`src/rtl/adc_emulator_if.sv`:
```
// adc_emulator_if: conversion/readout bundle between the trigger/reader logic and the ADC.
//   master : trigger/reader side, drives cnv, sck, mode, pattern, overrun_clr
//   slave  : ADC (emulator) side, drives busy, sdo, overrun, conv_count
interface adc_emulator_if #(
   parameter int unsigned DATA_WIDTH = 24
);
   logic                  cnv;
   logic                  busy;
   logic                  sck;
   logic                  sdo;
   logic [1:0]            mode;
   logic [DATA_WIDTH-1:0] pattern;
   logic                  overrun;
   logic                  overrun_clr;
   logic [15:0]           conv_count;

   modport master (
      output cnv, sck, mode, pattern, overrun_clr,
      input  busy, sdo, overrun, conv_count
   );

   modport slave (
      input  cnv, sck, mode, pattern, overrun_clr,
      output busy, sdo, overrun, conv_count
   );
endinterface

```
`src/rtl/adc_emulator.sv`:
```
// adc_emulator: stands in for the physical ADC. A cnv rise starts a busy phase of CNV_CYCLES
// clocks; the selected sample (ramp, constant pattern or LFSR) is then shifted out MSB-first on
// sdo, one bit per reader sck rise.
//   i_clk   : clock
//   i_reset : synchronous active-high reset
//   adc     : adc_emulator_if slave (cnv/sck/mode/pattern/overrun_clr in,
//             busy/sdo/overrun/conv_count out)
module adc_emulator #(
   parameter int unsigned CNV_CYCLES = 28,
   parameter int unsigned DATA_WIDTH = 24,
   parameter int unsigned RAMP_STEP  = 1
) (
   input logic           i_clk,
   input logic           i_reset,
   adc_emulator_if.slave adc
);
   localparam int unsigned CntW = (CNV_CYCLES > 1) ? $clog2(CNV_CYCLES) : 1;
   localparam int unsigned BitW = $clog2(DATA_WIDTH + 1);

   typedef enum logic [1:0] {StIdle, StConvert, StShift} state_e;

   state_e                r_state;
   logic                  r_cnv_q;
   logic                  r_sck_q;
   logic                  r_busy;
   logic                  r_sdo;
   logic                  r_overrun;
   logic [CntW-1:0]       r_cnt;
   logic [BitW-1:0]       r_bits;
   logic [DATA_WIDTH-1:0] r_shreg;
   logic [DATA_WIDTH-1:0] r_ramp;
   logic [31:0]           r_lfsr;
   logic [15:0]           r_conv_count;

   logic                  w_cnv_rise;
   logic                  w_sck_rise;
   logic [DATA_WIDTH-1:0] w_sample;
   logic [DATA_WIDTH-1:0] w_shreg_shifted;
   logic [31:0]           w_lfsr_next;

   assign w_cnv_rise      = adc.cnv & ~r_cnv_q;
   assign w_sck_rise      = adc.sck & ~r_sck_q;
   assign w_shreg_shifted = r_shreg << 1;
   // Fibonacci taps for x^32 + x^22 + x^2 + x + 1
   assign w_lfsr_next     = {r_lfsr[30:0], r_lfsr[31] ^ r_lfsr[21] ^ r_lfsr[1] ^ r_lfsr[0]};

   always_comb begin
      w_sample = adc.pattern;
      case (adc.mode)
         2'd0:    w_sample = r_ramp;
         2'd2:    w_sample = r_lfsr[DATA_WIDTH-1:0];
         default: w_sample = adc.pattern;
      endcase
   end

   always_ff @(posedge i_clk) begin
      if (i_reset) begin
         r_state      <= StIdle;
         r_cnv_q      <= 1'b0;
         r_sck_q      <= 1'b0;
         r_busy       <= 1'b0;
         r_sdo        <= 1'b0;
         r_overrun    <= 1'b0;
         r_cnt        <= '0;
         r_bits       <= '0;
         r_shreg      <= '0;
         r_ramp       <= '0;
         r_lfsr       <= 32'd1;
         r_conv_count <= '0;
      end else begin
         r_cnv_q <= adc.cnv;
         r_sck_q <= adc.sck;

         // A new rise during a conversion is the only overrun source; set beats clear
         if ((r_state == StConvert) && w_cnv_rise) begin
            r_overrun <= 1'b1;
         end else if (adc.overrun_clr) begin
            r_overrun <= 1'b0;
         end

         case (r_state)
            StIdle, StShift: begin
               if (w_cnv_rise) begin
                  // Any unread bits of a readout in progress are dropped
                  r_state <= StConvert;
                  r_cnt   <= CntW'(CNV_CYCLES - 1);
                  r_busy  <= 1'b1;
                  r_sdo   <= 1'b0;
                  r_bits  <= '0;
               end else if ((r_state == StShift) && w_sck_rise) begin
                  r_shreg <= w_shreg_shifted;
                  r_bits  <= r_bits - BitW'(1);
                  if (r_bits == BitW'(1)) begin
                     r_state <= StIdle;
                     r_sdo   <= 1'b0;
                  end else begin
                     r_sdo <= w_shreg_shifted[DATA_WIDTH-1];
                  end
               end
            end
            StConvert: begin
               if (r_cnt == '0) begin
                  r_state      <= StShift;
                  r_busy       <= 1'b0;
                  r_shreg      <= w_sample;
                  r_sdo        <= w_sample[DATA_WIDTH-1];
                  r_bits       <= BitW'(DATA_WIDTH);
                  r_conv_count <= r_conv_count + 16'd1;
                  r_ramp       <= r_ramp + DATA_WIDTH'(RAMP_STEP);
                  r_lfsr       <= w_lfsr_next;
               end else begin
                  r_cnt <= r_cnt - CntW'(1);
               end
            end
            default: r_state <= StIdle;
         endcase
      end
   end

   assign adc.busy       = r_busy;
   assign adc.sdo        = r_sdo;
   assign adc.overrun    = r_overrun;
   assign adc.conv_count = r_conv_count;
endmodule

```
`src/flat_wrapper.sv`:
```
// flat-port wrapper written by rule: the top's interface ports become plain ports
module adc_emulator_flat 
#(
   parameter int unsigned CNV_CYCLES = 28,
   parameter int unsigned DATA_WIDTH = 24,
   parameter int unsigned RAMP_STEP  = 1
)
  (i_clk, i_reset, adc_cnv, adc_sck, adc_mode, adc_pattern, adc_overrun_clr, adc_busy, adc_sdo, adc_overrun, adc_conv_count);
  adc_emulator_if #(.DATA_WIDTH(DATA_WIDTH)) adc_i ();
  input logic i_clk;
  input logic i_reset;
  input wire logic [$bits(adc_i.cnv)-1:0] adc_cnv;
  input wire logic [$bits(adc_i.sck)-1:0] adc_sck;
  input wire logic [$bits(adc_i.mode)-1:0] adc_mode;
  input wire logic [$bits(adc_i.pattern)-1:0] adc_pattern;
  input wire logic [$bits(adc_i.overrun_clr)-1:0] adc_overrun_clr;
  output wire logic [$bits(adc_i.busy)-1:0] adc_busy;
  output wire logic [$bits(adc_i.sdo)-1:0] adc_sdo;
  output wire logic [$bits(adc_i.overrun)-1:0] adc_overrun;
  output wire logic [$bits(adc_i.conv_count)-1:0] adc_conv_count;
  assign adc_i.cnv = adc_cnv;
  assign adc_i.sck = adc_sck;
  assign adc_i.mode = adc_mode;
  assign adc_i.pattern = adc_pattern;
  assign adc_i.overrun_clr = adc_overrun_clr;
  assign adc_busy = adc_i.busy;
  assign adc_sdo = adc_i.sdo;
  assign adc_overrun = adc_i.overrun;
  assign adc_conv_count = adc_i.conv_count;
  adc_emulator #(.CNV_CYCLES(CNV_CYCLES), .DATA_WIDTH(DATA_WIDTH), .RAMP_STEP(RAMP_STEP)) u_core (.i_clk(i_clk), .i_reset(i_reset), .adc(adc_i));
endmodule
```
`config.mk`:
```
export PLATFORM = ihp-sg13g2
export DESIGN_NAME = adc_emulator_flat
export DESIGN_NICKNAME = d
export VERILOG_FILES = /design/src/rtl/adc_emulator_if.sv /design/src/rtl/adc_emulator.sv /design/src/flat_wrapper.sv
export SDC_FILE = /design/constraint.sdc
export NUM_CORES = 1
export LEC_CHECK = 0
export ABC_AREA = 1
export BUFFER_PORTS_ARGS = -buffer_cell sg13g2_buf_2
export CAP_MARGIN = 20
export CORE_MARGIN = 22
export CORE_UTILIZATION = 63
export DETAILED_ROUTE_END_ITERATION = 10
export GPL_TIMING_DRIVEN = 0
export PLACE_DENSITY_LB_ADDON = 0.05
export SYNTH_ARGS = -nofsm -noshare
export SYNTH_HDL_FRONTEND = slang
export SYNTH_SLANG_ARGS = --single-unit
```
`constraint.sdc`:
```
create_clock -name i_clk -period 3.13 [get_ports i_clk]
set_clock_uncertainty 0.15 [all_clocks]
set_input_delay 0.1565 -clock i_clk [delete_from_list [all_inputs] [get_ports i_clk]]
set_output_delay 0.1565 -clock i_clk [all_outputs]
set_load 0.02 [all_outputs]
```
After elaboration in Yosys (flattened, before gate mapping)
Index checks and enable logic that the tools add are counted.

cells by class
  bitwise logic cells = 7
  eq/ne operators = 11
  mux-type cells = 27
  reduce and logical (&&, ||, !) cells = 14
  add/sub/neg operators = 4

operators with widths
  cell                                                   count
  2-to-1 mux 23 bit                                      3
  case mux 24 bit (2 select lines)                       1
  case mux 23 bit (2 select lines)                       1
  2-to-1 mux 5 bit                                       5
  adder 24 x 1 -> 24 bit, second input constant          1
  case mux 5 bit (2 select lines)                        2
  adder 16 x 1 -> 16 bit, second input constant          1
  AND reduction 3 bit                                    4
  subtractor 5 x 1 -> 5 bit, second input constant       2
  2-to-1 mux 1 bit                                       8
  2-to-1 mux 2 bit                                       4
  inequality test 2 bit, second input constant           3
  inequality test 3 x 1 -> 1 bit, second input constant  2
  == test 5 x 1 -> 1 bit, second input constant          1
  logical NOT 5 bit                                      1
  == test 2 bit, second input constant                   2
  logical NOT 2 bit                                      2
  inequality test 2 x 1 -> 1 bit, second input constant  2
  case mux 1 bit (2 select lines)                        2
  case mux 2 bit (2 select lines)                        1
  AND reduction 4 bit                                    1
  nonzero test 2 bit                                     2
  bitwise XOR 1 bit                                      3
  AND 1 bit                                              2
  5 further kinds                                        7

word-level totals
  input bits = 31
  register bits = 112
  output and inout port bits = 19

Depth between registers and ports, before layout
Gate-level depths: netlist of run 1.

  depth after elaboration = 6
  depth in mapped cells = 16
  mapped depth without buffers = 15

Least setup slack after synthesis of run 1
Ideal clock, no wire load.

  path kind = register -> register
  from = reg u_core.r_cnt[0]
  to = reg u_core.r_ramp[23]
  path slack = 1.419 ns
  setup time = 0.120 ns
  buffers on the path = 0
  stages on the path, launching flop included = 11
  clock period less this slack = 1.711 ns
  arrival time = 1.442 ns
  data required time = 2.860 ns
  cells stage by stage = dfrbpq_1 nor2_2 nand4_1 nor3_2 nand4_1 nor3_2 nand4_1 nor3_2 nand3_1 nand2_1 nor2b_2

between the ends
  cells in the longest elaborated chain, start to end = 2

RTL lines
  what                           line                 RTL
  from (decl)                    adc_emulator.sv:28   logic [CntW-1:0] r_cnt;
  from (signal assigned)         adc_emulator.sv:86   r_cnt <= CntW'(CNV_CYCLES - 1);
  from (signal assigned)         adc_emulator.sv:112  r_cnt <= r_cnt - CntW'(1);
  logical NOT 5 bit              adc_emulator.sv:102  if (r_cnt == '0) begin
  AND reduction 2 bit (no line)  n/a
  to (signal assigned)           adc_emulator.sv:109  r_ramp <= r_ramp + DATA_WIDTH'(RAMP_STEP);
  to (decl)                      adc_emulator.sv:31   logic [DATA_WIDTH-1:0] r_ramp;

No other way between the ends.
A chain may end at the register's enable or synchronous reset.

Worst setup path after layout of run 1
Ends and elaborated chain as after synthesis.

==> results of run 1 <==
[kinds of logic (layout without fill, tap and decap cells)]
family | after synthesis | count (layout)
other cells | 1 | 112
xor+xnor | 4 | 4
flops | 112 | 112
buf+inv | 109 | 212
simple gates | 214 | 214
compound gates | 213 | 213
[power breakdown]
| group | switching [mW] | internal (mW) | total, mW |
|---|---|---|---|
| clock network | 0.326 | 0.386 | 0.712 |
| registers | 0.0435 | 2.08 | 2.12 |
| logic | 0.209 | 0.106 | 0.315 |
[sequential cells by signal, indices dropped and copies added (netlist names)]
register               count
u_core.adc.busy            1
u_core.adc.conv_count     16
u_core.adc.overrun         1
u_core.adc.sdo             1
u_core.r_bits              5
u_core.r_cnt               5
u_core.r_cnv_q             1
u_core.r_lfsr             32
u_core.r_ramp             24
u_core.r_sck_q             1
u_core.r_shreg            23
u_core.r_state             2
[metrics by stage]
step | power, mW | hold WS [ns] | cells | util | instance area, sq um
6_report | 3.15 | 0.0192 | 867 | 0.762 | 12000
4_1_cts | 3.15 | 0.00552 | 867 | 0.762 | 12000
3_5_place_dp | 2.44 | 0.134 | 846 | 0.733 | 11500
5_1_grt | 3.25 | 0.0148 | 867 | 0.762 | 12000
2_1_floorplan | 2.33 | 0.0966 | 764 | - | 10800
3_3_place_gp | 2.41 | 0.126 | 811 | 0.717 | 11200
[layout by cell type, fill, tap and decap left out]
cell,n
a21o_1,3
a21oi_1,114
a221oi_1,1
a22oi_1,25
and2_1,2
and3_1,3
buf_1,71
buf_2,49
buf_4,1
buf_8,16
dfrbpq_1,112
dlygate4sd3_1,4
inv_1,70
inv_2,1
nand2_1,52
nand2_2,4
nand2b_1,3
nand3_1,9
nand4_1,4
nor2_1,71
nor2_2,3
nor2b_1,7
nor2b_2,6
nor3_1,46
nor3_2,4
o21ai_1,70
tiehi,112
xnor2_1,3
xor2_1,1
[layer usage]
layer	global-route usage	part of all wire	wire (microns)	vias up
Metal5	0	0.0045	90	-
Metal4	0.00568	0.056	1120	8
Metal3	0.147	0.43	8690	177
Metal2	0.244	0.51	10200	2325
Metal1	-	-	-	2602
[layout make-up]
cell class / instances / share of cell area
multi-input cells: 431 / 0.322
inverters: 71 / 0.0325
tie cells: 112 / 0.0680
repair buffers: 86 / 0.0624
clock buffers: 17 / 0.0328
flip-flops and latches: 112 / 0.459
plain buffers: 38 / 0.0234
[worst paths after layout]
path | end | cells past startpoint | slack [ns] | startpoint
worst max-delay path | u_core.r_ramp[23] | 10 | 0.90 | u_core.r_cnt[0]
worst max register to register | u_core.r_ramp[23] | 10 | 0.90 | u_core.r_cnt[0]
worst min register to register | u_core.r_lfsr[31] | 2 | 0.14 | u_core.r_lfsr[30]
worst min-delay path | u_core.r_shreg[7] | 5 | 0.02 | adc_pattern[7]
[tightest hold or removal path, stage by stage]
cell	delay (ns)
buf_2	0.06
a22oi_1	0.08
a21oi_1	0.07
a21oi_1	0.05
a21oi_1	0.06
==> results.ini, run 1 <==
[die]
rows=33
die_h_microns=170
die_area_sq_um=28900
core_sq_um=15700
ioPinCount=50
tapCellCount=0
initial_core_util=0.638
die_w_microns=170

[clock_tree]
clk_latency_ns=0.34
cts_max_path_buffers=2
htreeDepth=4
postCtsResizedCells=0
cts_made_buffers=17
ctsHoldBuffers=4
cts.sinks=112
cts_root_buffer=buf_4
cts_tree=done
cts_setup_buffers=0
clk_pin_slew_ns=0.04

[timing]
drv_fanout=1
fin_ws_ns=0.901
tightest_slew_ns=0.318
tns_ns=0
rsz0062_at_grt=no
final.period_utilization=0.712
timing_hold_violations_final=0
max_freq_mhz=449
period_minus_slack_ns=2.23
drv_slew=0
setup_viol=0
slew_headroom=0.873

[critical_path]
crit_arrival_ns=2.29
path_cells=nor2_2, nand4_1, nor3_2, nand4_1, nor3_2, nand4_1, nor3_2, nand3_1, nand2_1, nor2b_2
cpMaxStageDelayCell=nand4_1
end_kind=flip-flop
slowest_delay_ns=0.31
crit_type=reg2reg
path_max_fanout=5
crit_buf_inv=0
critical-path-top-delay-family=simple AND/OR/NAND/NOR gates
startpoint_type=flip-flop
crit_required_ns=3.19

[placement]
gp_congestion=0.515
io_buffer_count=47
dp_hpwl_mm=16.1
dp_slack_ns=0.970

[route]
vias=5112
via_per_inst=5.90
drc=0
wl_per_cell_microns=23.2
drt_iter0_markers=288
first_pass_iters=4
wl_mm=20.1
postRouteAntennaNets=0

[pwr]
powerDensity_nw_per_um2=263
peakVddDrop_v=0.00957
power.leakage_nw=291

[logic_synthesis]
synth_compound_area_frac=0.199
synth_ff_type=dfrbpq_1
synth.top_cells.by_area=dfrbpq_1 (55%), a21oi_1 (10%), o21ai_1 (6.3%)
synth-simple-area-share=0.180
syn_area_per_cell_sq_um=15.3
ys_top_cells_by_count=a21oi_1 (114), dfrbpq_1 (112), nor2_1 (71), inv_1 (70), o21ai_1 (70)
ys_seq_area_frac=0.548
muxShareOfSynthArea=0
ys_seq_elements=112
synth_top_cell_by_area=dfrbpq_1
synth_cell_types=26
syn_area_sq_um=10000
synth_most_common_cell=a21oi_1
synthCells=653
yosys.area.top_type_share=0.548
yosysWarnings=1
synth_xor_area_frac=0.00580
synth_comb_area_leader=compound AO/OA/AOI/OAI gates

[final_layout]
fillers=708
seqCellArea_sq_um=5490
fin_nets=900
drive_gt1_frac=0.0969
area.growth.synth_to_final_pct=19.4
diodes=0
multi_input_area_sq_um=3850

[run_status]
outcome=finished, violations left
violations=max-fanout violations

[grt]
grt_pass1_wl_mm=31.9
overflow=0
antenna_found_initial=0
grt_use_total=0.0963
grt_pass1_vias=5037
grt_max_degree=17

[min_path]
min-delay-path-class=in2reg

[run]
maxCapViolCount=0

(Power assumes the default switching activity.)
==> run 2: changes to the inputs <==
--- a/config.mk
+++ b/config.mk
@@ -9,7 +9,7 @@
 export BUFFER_PORTS_ARGS = -buffer_cell sg13g2_buf_2
 export CAP_MARGIN = 20
 export CORE_MARGIN = 22
-export CORE_UTILIZATION = 63
+export CORE_UTILIZATION = 59
 export DETAILED_ROUTE_END_ITERATION = 10
 export GPL_TIMING_DRIVEN = 0
 export PLACE_DENSITY_LB_ADDON = 0.05
==> constraint.sdc (replaced) <==
create_clock -name i_clk -period 2.3 [get_ports i_clk]
set_clock_uncertainty 0.15 [all_clocks]
set_input_delay 0.115 -clock i_clk [delete_from_list [all_inputs] [get_ports i_clk]]
set_output_delay 0.115 -clock i_clk [all_outputs]
set_load 0.02 [all_outputs]
==> run 2 against run 1 <==
  * The flow still finishes with violations (max-fanout violations)
  * Utilization shrank 3.5 points
  * Wire length rose by 1.6%
  * Highest routed layer unchanged
  * Global-route usage fell by 0.49 points
  * First-iteration DRC count is 26% lower
  * Critical path depth is 4 higher
==> results.ini, run 2 (same netlist as run 1, synthesis figures left out) <==
[run_status]
outcome=finished, violations left
violations=max-fanout violations

[die]
rows=34
initial_core_util=0.599
ioPinCount=50
die_h_microns=174
tapCellCount=0
core_sq_um=16700
die_w_microns=174
die_area_sq_um=30400

[critical_path]
end_kind=flip-flop
startpoint_type=flip-flop
r2r_setup_slack_ns=0.18
crit_required_ns=2.35
cpMaxStageDelayCell=dfrbpq_1
path_max_fanout=8
path_cells=nor2_2, nand4_1, buf_4, nor2_1, o21ai_1, buf_1, nor2_1, nor2_1, inv_1, buf_1, buf_2, buf_1, o21ai_1, a21oi_1
crit_type=reg2reg
rr_startpoint=u_core.r_cnt[0]
r2r-end=u_core.r_shreg[20]
crit_end=u_core.r_shreg[20]
crit_arrival_ns=2.17
reg2reg_depth=14
cp-startpoint=u_core.r_cnt[0]
slowest_delay_ns=0.21

[final_layout]
top_regs=u_core.r_lfsr: 32 flops, u_core.r_ramp: 24 flops, u_core.r_shreg: 23 flops
stdcell_area_sq_um=12200
diodes=0
area.growth.synth_to_final_pct=21.5
largest_reg_flops=32
drive_gt1_frac=0.101
final_core_util=0.728
final_cell_mix=a21oi_1 (114), dfrbpq_1 (112), tiehi (112)
top_register=u_core.r_lfsr
fin_nets=913
final_common_cell=a21oi_1

[grt]
gr-usage-metal2=0.236
metal3_usage=0.137
overflow=0
metal4_usage=0.00477
antenna_found_initial=0
grt.busiest_layer=Metal2
grt_use_total=0.0914
grt_max_degree=17
grt_pass1_wl_mm=32.0
grt_pass1_vias=4991

[clock_tree]
htreeDepth=4
cts_tree=done
clk_latency_ns=0.34
clk_pin_slew_ns=0.04
cts_root_buffer=buf_4
cts.sinks=112
cts_made_buffers=17
cts_max_path_buffers=2

[route]
drt_iter0_markers=213
first_pass_iters=4
wl_per_cell_microns=23.2
vias=5115
wl_mm=20.4
via_per_inst=5.81
drc=0
postRouteAntennaNets=0

[timing]
holdWs_ns=0.00448
setup_viol=0
tightest_slew_ns=0.242
period_minus_slack_ns=2.12
drv_fanout=1
drv_slew=0
final.period_utilization=0.920
slew_headroom=0.903
timing_hold_violations_final=0
fin_ws_ns=0.183
max_freq_mhz=472

[placement]
gp_congestion=0.539
dp_slack_ns=0.161
dp_hpwl_mm=16.4
io_buffer_count=47
placed_cell_area_sq_um=11500

[pwr]
p_switching_mw=0.794
powerDensity_nw_per_um2=354
power.share.sequential=0.670
power.leakage_nw=338
p_sw_frac=0.185
clockPowerShare=0.228
peakVddDrop_v=0.00826
combPwrFrac=0.102
power_mw=4.30
intPower_mw=3.51

[min_path]
min-delay-path-class=in2reg

[run]
maxCapViolCount=0

==> run 2: changes by cell type in the layout (fill, tap and decap cells not counted), sizes merged <==
cell | before | now
buf | 137 | 141
dlygate4sd3 | 4 | 13
==> run 2: worst max-delay path: cells and delay by family (launching register included) <==
kind                   cells  cell delay (ns)
buffers and inverters      6             0.81
and+or+nand+nor            5             0.54
AOI/OAI and AO/OA          3             0.26
DFF                        1             0.21
==> run 2: power by group through the flow <==
stage / Sequential (mW) / Clock [mW] / Combinational [mW]
6_report: 2.89 / 0.981 / 0.437
5_1_grt: 2.89 / 1.05 / 0.494
4_1_cts: 2.88 / 0.989 / 0.425
3_5_place_dp: 2.91 / 0 / 0.410
3_3_place_gp: 2.91 / 0 / 0.370
2_1_floorplan: 2.90 / 0 / 0.273
==> run 2: stage by stage <==
stage          setup TNS (ns)  instances
3_3_place_gp                0        811
2_1_floorplan               0        764
3_5_place_dp                0        846
4_1_cts                     0        876
5_1_grt               -0.0122        880
6_report                    0        880
==> run 2: metal layers <==
metal	routed length, microns	vias up
Metal2	10600	2305
Metal4	1140	2
Metal5	12	-
Metal3	8690	180
Metal1	-	2628
==> run 2: area by class of cell <==
type | instances | area [sq um]
flip-flops and latches | 112 | 5490
fillers | 806 | 4550
multi-input cells | 431 | 3870
repair buffers | 99 | 936
tie cells | 112 | 813
clock buffers | 17 | 392
inverters | 71 | 388
plain buffers | 38 | 279
==> run 2: timing repair <==
action | in CTS | in global routing
setup endpoints to repair | 0 | 20
resized for setup | 0 | 3
endpoints found under the hold margin | 17 | 0
setup buffers | 0 | 4
hold buffers | 13 | 0
==> run 2: worst min-delay path by stage <==
stage / startpoint / to / slack [ns] / depth (start not counted)
floorplan: adc_sck / u_core.r_sck_q / 0.06 / 1
global placement: u_core.r_lfsr[30] / u_core.r_lfsr[31] / 0.13 / 2
detailed placement: u_core.r_lfsr[30] / u_core.r_lfsr[31] / 0.13 / 2
CTS: adc_pattern[6] / u_core.r_shreg[6] / 0.004 / 5
global route: adc_pattern[6] / u_core.r_shreg[6] / 0.007 / 5
finish: adc_pattern[22] / u_core.r_shreg[22] / 0.004 / 5
